--- src/rtl/mastermind_pkg.sv ---
// Shared constants, feedback codes and state encoding for the Mastermind scorer.
package mastermind_pkg;

   localparam int unsigned NUM_POS = 4;
   localparam int unsigned COLOR_W = 3;
   localparam int unsigned CNT_W   = 3;

   localparam logic [COLOR_W-1:0] COLOR_EMPTY = '0;

   localparam logic [1:0] FB_MISS  = 2'b00;
   localparam logic [1:0] FB_COLOR = 2'b01;
   localparam logic [1:0] FB_EXACT = 2'b10;

   typedef enum logic [3:0] {
      StIdle    = 4'b0001,
      StExact   = 4'b0010,
      StPartial = 4'b0100,
      StDone    = 4'b1000
   } scorer_state_e;

endpackage

--- src/rtl/mastermind_match_find.sv ---
// Finds the lowest unused target position holding a given color.
module mastermind_match_find #(
   parameter int unsigned NUM_POS = 4,
   parameter int unsigned COLOR_W = 3,
   parameter int unsigned IDX_W   = $clog2(NUM_POS)
) (
   input  logic [COLOR_W-1:0]         color_i,
   input  logic [NUM_POS*COLOR_W-1:0] target_i,
   input  logic [NUM_POS-1:0]         used_i,
   output logic                       found_o,
   output logic [IDX_W-1:0]           idx_o
);

   // Scan from the top so the lowest matching index wins.
   always_comb begin
      found_o = 1'b0;
      idx_o   = '0;
      for (int j = NUM_POS - 1; j >= 0; j--) begin
         if (!used_i[j] && (target_i[j*COLOR_W +: COLOR_W] == color_i)) begin
            found_o = 1'b1;
            idx_o   = IDX_W'(j);
         end
      end
   end

endmodule

--- src/rtl/mastermind_scorer.sv ---
// Sequential Mastermind scorer: exact pass then partial pass, one position per cycle.
module mastermind_scorer #(
   parameter int unsigned NUM_POS = mastermind_pkg::NUM_POS,
   parameter int unsigned COLOR_W = mastermind_pkg::COLOR_W
) (
   input  logic                       Clk,
   input  logic                       Reset,
   input  logic                       start,
   input  logic [NUM_POS*COLOR_W-1:0] guess,
   input  logic [NUM_POS*COLOR_W-1:0] target,
   output logic                       busy,
   output logic                       done,
   output logic [2:0]                 exact_count,
   output logic [2:0]                 color_count,
   output logic [2*NUM_POS-1:0]       pos_feedback,
   output logic                       win
);

   import mastermind_pkg::*;

   localparam int unsigned IDX_W = $clog2(NUM_POS);
   localparam logic [IDX_W-1:0] LastIdx = IDX_W'(NUM_POS - 1);

   scorer_state_e              state_q, state_d;
   logic [NUM_POS*COLOR_W-1:0] guess_q, guess_d;
   logic [NUM_POS*COLOR_W-1:0] target_q, target_d;
   logic [NUM_POS-1:0]         used_q, used_d;
   logic [NUM_POS-1:0]         matched_q, matched_d;
   logic [IDX_W-1:0]           idx_q, idx_d;
   logic [CNT_W-1:0]           exact_q, exact_d;
   logic [CNT_W-1:0]           color_q, color_d;
   logic [2*NUM_POS-1:0]       fb_q, fb_d;
   logic                       win_q, win_d;

   logic [COLOR_W-1:0] g_cur;
   logic [COLOR_W-1:0] t_cur;
   logic               find_found;
   logic [IDX_W-1:0]   find_idx;

   assign g_cur = guess_q[idx_q*COLOR_W +: COLOR_W];
   assign t_cur = target_q[idx_q*COLOR_W +: COLOR_W];

   mastermind_match_find #(
      .NUM_POS (NUM_POS),
      .COLOR_W (COLOR_W),
      .IDX_W   (IDX_W)
   ) u_match_find (
      .color_i  (g_cur),
      .target_i (target_q),
      .used_i   (used_q),
      .found_o  (find_found),
      .idx_o    (find_idx)
   );

   always_comb begin
      state_d   = state_q;
      guess_d   = guess_q;
      target_d  = target_q;
      used_d    = used_q;
      matched_d = matched_q;
      idx_d     = idx_q;
      exact_d   = exact_q;
      color_d   = color_q;
      fb_d      = fb_q;
      win_d     = win_q;

      unique case (state_q)
         StIdle: begin
            if (start) begin
               guess_d   = guess;
               target_d  = target;
               used_d    = '0;
               matched_d = '0;
               idx_d     = '0;
               exact_d   = '0;
               color_d   = '0;
               fb_d      = {NUM_POS{FB_MISS}};
               win_d     = 1'b0;
               state_d   = StExact;
            end
         end
         StExact: begin
            if ((g_cur == t_cur) && (g_cur != COLOR_EMPTY)) begin
               fb_d[idx_q*2 +: 2] = FB_EXACT;
               used_d[idx_q]      = 1'b1;
               matched_d[idx_q]   = 1'b1;
               exact_d            = exact_q + CNT_W'(1);
            end
            if (idx_q == LastIdx) begin
               idx_d   = '0;
               state_d = StPartial;
            end else begin
               idx_d = idx_q + IDX_W'(1);
            end
         end
         StPartial: begin
            // Exact hits already own their target slots via used_q.
            if (!matched_q[idx_q] && (g_cur != COLOR_EMPTY) && find_found) begin
               used_d[find_idx]   = 1'b1;
               fb_d[idx_q*2 +: 2] = FB_COLOR;
               color_d            = color_q + CNT_W'(1);
            end
            if (idx_q == LastIdx) begin
               idx_d   = '0;
               win_d   = (exact_q == CNT_W'(NUM_POS));
               state_d = StDone;
            end else begin
               idx_d = idx_q + IDX_W'(1);
            end
         end
         StDone: begin
            state_d = StIdle;
         end
         default: begin
            state_d = StIdle;
         end
      endcase
   end

   always_ff @(posedge Clk) begin
      if (Reset) begin
         state_q   <= StIdle;
         guess_q   <= '0;
         target_q  <= '0;
         used_q    <= '0;
         matched_q <= '0;
         idx_q     <= '0;
         exact_q   <= '0;
         color_q   <= '0;
         fb_q      <= '0;
         win_q     <= 1'b0;
      end else begin
         state_q   <= state_d;
         guess_q   <= guess_d;
         target_q  <= target_d;
         used_q    <= used_d;
         matched_q <= matched_d;
         idx_q     <= idx_d;
         exact_q   <= exact_d;
         color_q   <= color_d;
         fb_q      <= fb_d;
         win_q     <= win_d;
      end
   end

   assign busy         = (state_q != StIdle);
   assign done         = (state_q == StDone);
   assign exact_count  = exact_q;
   assign color_count  = color_q;
   assign pos_feedback = fb_q;
   assign win          = win_q;

endmodule

--- config.mk ---
export PLATFORM = asap7
export DESIGN_NAME = mastermind_scorer
export DESIGN_NICKNAME = d
export VERILOG_FILES = /design/src/rtl/mastermind_pkg.sv /design/src/rtl/mastermind_match_find.sv /design/src/rtl/mastermind_scorer.sv
export SDC_FILE = /design/constraint.sdc
export NUM_CORES = 1
export LEC_CHECK = 0
export BUFFER_PORTS_ARGS = -buffer_cell BUFx2_ASAP7_75t_R
export CORE_MARGIN = 1
export CORE_UTILIZATION = 53
export CORNER = BC
export DETAILED_ROUTE_END_ITERATION = 12
export PLACE_DENSITY = 0.79
export SYNTH_ARGS = -nofsm -noshare
export SYNTH_HDL_FRONTEND = slang
export SYNTH_SLANG_ARGS = --single-unit
export TNS_END_PERCENT = 20
--- constraint.sdc ---
# times in ps, capacitances in fF
create_clock -name Clk -period 230 [get_ports Clk]
set_input_delay 46 -clock Clk [delete_from_list [all_inputs] [get_ports Clk]]
set_output_delay 46 -clock Clk [all_outputs]
set_load 5 [all_outputs]
==> metrics.yaml, run 1 <==
setup_path:
  path_buf_inv: 1
  slowest_stage: "DFFHQNx2"
  worst-r2r-cell-count: 9
  r2r_end: "used_q[1]"
  worstPathArrival_ps: 304
  crit_chain: "BUFx3 > AND2x4 > AO211x2 > AO21x1 > AND3x1 > AO32x1 > OR3x2 > OA211x2 > OA21x2"
  crit_family: "compound AO/OA/AOI/OAI gates"
  crit_required_ps: 273
  worst-setup-path-type: "flop to flop"
  r2r_start: "idx_q[1]"
  r2r_slack_ps: -30
  crit_start: "idx_q[1]"
  crit_path_end: "used_q[1]"
  crit_cells: 9
  startpoint_type: "flop"
  path_max_fanout: 7
  critPathCaptureType: "flop"
  cpPeakStageDelay_ps: 60
timing:
  finalWorstSetupSlack_ps: -30.4
  period_share_pct: 113
  fin_crit_ps: 260
  maxSlewHeadroom_pct: 78.3
  setup_viol: 22
  rsz0062_at_grt: "true"
  fmax_mhz: 3840
  final_hold_viol_count: 0
  slew_violations: 0
  skew_ps: 6.30
  tightest_slew_ps: 69.5
synth:
  synthArstFlopShare_pct: 0
  syn_area_per_cell_um2: 0.125
  netlist_top_cells_count: "53 x DFFHQNx1, 40 x INVx1, 38 x AO21x1"
  ys_seq_area_share_pct: 32.9
  synth_top_area_share_pct: 32.9
  synth-main-ff-cell: "DFFHQNx1"
  syn_nets: 401
  synthDistinctLibCells: 38
  syn_inst: 374
  synth_area_leader_cell: "DFFHQNx1"
  ys_ff_latch: 53
  synth.cell_area_um2: 46.9
  synth-warning-count: 1
  synth_most_common_cell: "DFFHQNx1"
  yosys-top-cells-area: "DFFHQNx1 33%, OA211x2 8.9%, AO21x1 7.1%, NAND2x1 5.4%, OA21x2 4.6%"
cts:
  clk_latency_ps: 45
  cts_setup_buffers: 0
  cts.sinks: 53
  path_clk_slew_ps: 38
  cts.path.max_buffers: 2
  cts_tree: "built"
  h-tree-depth: 2
  cts_root_buf: "BUFx2"
  cts_buffers: 5
route:
  wl_per_cell_um: 1.85
  wl_um: 944
  route.vias.total: 3656
  routed_via_density: 7.18
  ant_nets: 0
  firstDrtPassIters: 4
  drtIter0Drc: 128
  post-route-drc-count: 0
die:
  initial_core_util_pct: 54.7
  io_pins: 44
  die_w_um: 11.4
  rows: 34
  coreArea_um2: 85.8
  die_h_um: 11.4
  dieArea_um2: 130
layout:
  num_antenna_cells: 0
  multiInputGateArea_um2: 27.4
  drive_gt1_share_pct: 43.8
  nNetsFinal: 467
  num-fill-cells: 458
  stdcell_area_um2: 54.5
  regArea_um2: 15.5
  area_growth_pct: 16.2
status:
  violations: "negative setup slack"
  status: "finished with violations"
grt:
  grt_pass1_wl_mm: 1.56
  grt_usage_pct: 8.76
  grt_max_degree: 47
  grt_pass1_vias: 3438
  grt-ovfl-total: 0
flow_run:
  max_cap_violations: 0
power_and_ir_drop:
  power_density_mw_per_mm2: 14800
  finalPower_uw: 809
  ir_drop_v: 0.00456
  leakagePower_nw: 36.6
place:
  io_buffers: 43
  dp_hpwl_um: 727
  gp_congestion: 0.589
  dpl_cell_area_um2: 53.7
min_path:
  whs_path_depth: 2
  hold_path_class: "primary input to flop"
## cells by family after synthesis
group                     after synthesis  share of synthesized area, %
xor gates and xnor gates                3                          1.06
and+or+nand+nor                       121                          24.2
AOI/OAI and AO/OA                     131                          33.0
DFF                                    53                          32.9
buffers and inverters                  66                          8.79
## cell type report
class,instances,share of cell area (%)
clock inverter,1,0.134
inverter,41,3.39
sequential,53,28.4
clock buffer,7,1.23
multi-input combinational,255,50.2
timing repair buffer,84,13.0
tap,68,3.64
## metal layers
| metal | wire, µm | global-route usage [%] |
|---|---|---|
| M7 | 0 | 0 |
| M3 | 447 | 16.9 |
| M2 | 379 | 21.2 |
| M4 | 89 | 2.34 |
| M5 | 28 | 2.18 |
| M6 | 0 | 0 |
## repair_timing
action	in CTS	in global routing
setup endpoints to repair	23	23
pin swaps	0	0
hold buffers	0	0
resized for setup	5	1
## placed cells by master (no fill, tap or decap), types with 3 or more instances in the layout
master    instances
AND2x4            4
AND3x1           12
OA211x2          36
OA21x2           21
AO21x1           37
BUFx2            48
AO32x1            5
DFFHQNx1         52
BUFx6f            6
AOI211x1          8
AND4x1           10
OR3x1            22
BUFx3            35
NOR2x1           15
NAND2x1          29
AO211x2           6
AND2x2           18
OAI21x1           3
INVx1            39
AO22x1            5
## worst min-delay path by stage
stage	from	to	slack (ps)
2_1_floorplan	used_q[0]	used_q[0]	35
3_3_place_gp	used_q[0]	used_q[0]	37
3_5_place_dp	used_q[0]	used_q[0]	36
4_1_cts	Reset	color_count[1]	16
5_1_grt	target[1]	target_q[1]	16
6_report	Reset	color_count[1]	18
## state kept, by name, summed over array words and instances (netlist names)
signal	count
guess_q	12
pos_feedback	8
matched_q	4
state_q	4
used_q	4
idx_q	2
win	1
exact_count	3
color_count	3
target_q	12
## per-stage QoR
| step | worst slack (ps) | hold WS [ps] | util (%) | TNS (ps) | cells |
|---|---|---|---|---|---|
| floorplan | -22.9 | 34.5 | - | -213 | 374 |
| global placement | -24.1 | 36.8 | 62.6 | -355 | 501 |
| detailed placement | -27.0 | 36.0 | 62.6 | -397 | 501 |
| CTS | -29.7 | 16.0 | 63.6 | -460 | 509 |
| global route | -38.1 | 16.4 | 63.6 | -638 | 509 |
| finish | -30.4 | 17.5 | 63.6 | -486 | 509 |
## power breakdown
group	switching (mW)	internal [mW]	total [mW]
clock network	0.114	0.0677	0.182
logic	0.112	0.129	0.241
registers	0.0158	0.369	0.385
(Power assumes the default switching activity.)
==> inputs of run 2 (changes only) <==
==> constraint.sdc (replaced) <==
# times in ps, capacitances in fF
create_clock -name Clk -period 239 [get_ports Clk]
set_input_delay 47.8 -clock Clk [delete_from_list [all_inputs] [get_ports Clk]]
set_output_delay 47.8 -clock Clk [all_outputs]
set_load 5 [all_outputs]
==> run 2 against run 1 <==
Against the previous run: the run still ends with negative setup slack unresolved; routed wire length is 0.64% lower; final cell count fell by 1.2%; sequential share of layout area about the same; combinational power down 6%; total power up 6.1%; largest power group unchanged; via count grew 0.82%; worst setup slack improved by 6.7 ps; core utilization increased by 0.10 points; clock power rose by 43%; maximum frequency fell by 0.86%.
==> metrics.yaml, run 2 (synthesis results as in run 1) <==
die:
  die_h_um: 11.4  # unchanged
  initial_core_util_pct: 54.7  # unchanged
  coreArea_um2: 85.8  # unchanged
  rows: 34  # unchanged
  die_w_um: 11.4  # unchanged
  io_pins: 44  # unchanged
  dieArea_um2: 130  # unchanged
cts:
  clk_latency_ps: 46  # about the same
  cts_root_buf: "BUFx2"
  h-tree-depth: 2  # unchanged
  cts.sinks: 53  # unchanged
  path_clk_slew_ps: 41  # +3 ps
  cts.path.max_buffers: 2  # unchanged
  cts_tree: "built"
  cts_buffers: 5  # unchanged
timing:
  slew_violations: 0  # unchanged
  final_hold_viol_count: 0  # unchanged
  maxSlewHeadroom_pct: 70.0  # -8.3 points
  tightest_slew_ps: 96.1  # +26.7 ps
  skew_ps: 6.60  # +0.305 ps
  fmax_mhz: 3810  # -0.86%
  setup_viol: 22  # unchanged
  period_share_pct: 110  # -3.3 points
  rsz0062_at_grt: "true"
  finalWorstSetupSlack_ps: -23.6  # +6.75 ps
  fin_crit_ps: 263  # +2.25 ps
layout:
  nNetsFinal: 461  # -1.3%
  layout_common_cells: "52 x DFFHQNx1, 48 x BUFx2, 39 x INVx1"
  final_common_cell: "DFFHQNx1"
  num_antenna_cells: 0  # unchanged
  stdcell_area_um2: 54.6  # +0.16%
  drive_gt1_share_pct: 43.0  # -0.78 points
  area_growth_pct: 16.4
grt:
  grt_max_degree: 47  # unchanged
  grt_pass1_vias: 3421  # -0.49%
  grt_pass1_wl_mm: 1.53  # -1.8%
  grt_usage_pct: 8.67  # -0.096 points
  grt-ovfl-total: 0  # unchanged
route:
  route.vias.total: 3686  # +0.82%
  post-route-drc-count: 0  # unchanged
  ant_nets: 0  # unchanged
  wl_um: 938  # -0.64%
  drtIter0Drc: 93  # -27%
  wl_per_cell_um: 1.86  # +0.55%
  firstDrtPassIters: 4  # unchanged
  routed_via_density: 7.33  # +2.0%
min_path:
  whs_path_depth: 2  # unchanged
  holdPathEnd: "target_q[0]"
  min_from: "target[0]"
  hold_path_class: "primary input to flop"
setup_path:
  r2r_slack_ps: -24  # +7 ps
  worst-setup-path-type: "flop to flop"
  critPathCaptureType: "flop"
  r2r_start: "idx_q[1]"
  startpoint_type: "flop"
  path_common_cell: "AND4x1"
  cpPeakStageDelay_ps: 60  # about the same
  slowest_stage: "DFFHQNx2"
  path_max_fanout: 7  # unchanged
  crit_required_ps: 275  # about the same
  r2r_end: "pos_feedback[4]"
  worstPathArrival_ps: 298  # -5 ps
  crit_chain: "BUFx3 > AND2x4 > AOI211x1 > OR3x1 > AND4x1 > AO32x1 > OR3x2 > AND4x1 > OA211x2"
  worst-r2r-cell-count: 9  # unchanged
place:
  io_buffers: 43  # unchanged
  dp_hpwl_um: 696  # -4.3%
  gp_congestion: 0.602  # +2.1%
  dpl_cell_area_um2: 52.8  # -1.6%
flow_run:
  max_cap_violations: 0  # unchanged
power_and_ir_drop:
  leakagePower_nw: 36.8  # +0.40%
  power_density_mw_per_mm2: 15700  # +5.9%
  ir_drop_v: 0.00494  # +8.3%
  finalPower_uw: 858  # +6.1%
status:
  status: "finished with violations"
  violations: "negative setup slack"
-- run 2: cell count changes in the layout (fill, tap and decap cells not counted), moves of 2 or more --
| cell | previous run | this run |
|---|---|---|
| BUFx24 | 0 | 2 |
| AND2x2 | 18 | 16 |
| AND2x4 | 4 | 6 |
| BUFx3 | 35 | 31 |
| BUFx6f | 6 | 4 |
-- run 2: what timing repair did --
item                                    CTS  global route
resized for setup                         2             7
cloned                                    0             0
endpoints found under the setup margin   22            23
pin swaps                                 2            13
hold buffers                              0             0
hold endpoints to repair                  0             0
setup buffers                             1             0
-- run 2: worst max path at each step --
| stage | cells after the start | to | startpoint |
|---|---|---|---|
| finish | 9 | pos_feedback[4] | idx_q[1] |
| global route | 9 | used_q[2] | idx_q[1] |
| CTS | 9 | pos_feedback[4] | idx_q[1] |
| detailed placement | 9 | exact_count[2] | idx_q[1] |
| global placement | 9 | pos_feedback[4] | idx_q[1] |
| floorplan | 9 | pos_feedback[4] | idx_q[1] |
-- run 2: worst max-delay path: cells and delay by family (launching register included) --
family,cells,cell delay (ps)
flops,1,60
buf+inv,1,21
simple gates,5,103
compound gates,3,69
-- run 2: area by class of cell --
cell class	instances	area [µm²]
tap	68	1.98
multi-input combinational	255	27.5
inverter	41	1.85
fill	449	31.1
timing repair buffer	78	6.47
clock buffer	8	1.31
sequential	53	15.5
-- run 2: report_power, final --
group / switching [mW] / internal [mW]
clock: 0.115 / 0.146
sequential: 0.0159 / 0.356
combinational: 0.107 / 0.119
total: 0.237 / 0.621
-- run 2: metal layers --
layer  vias to the layer above  GRT usage, %  wire length [µm]
M2                        1955          20.0               369
M3                         234          17.6               449
M6                           0             0                 0
M7                           -             0                 0
M1                        1450             -                 -
M4                          47          2.10                87
M5                           0          2.33                31
-- run 2: through the flow --
stage	util, %	instances	worst slack (ps)	setup TNS [ps]	hold slack [ps]
after global placement	61.6	494	-17.5	-238	36.9
after CTS	63.4	503	-22.6	-342	17.7
after detailed placement	61.6	494	-20.2	-298	36.3
after floorplan	-	374	-14.0	-84.4	34.5
after global routing	63.7	503	-28.5	-486	16.3
final	63.7	503	-23.6	-386	18.4
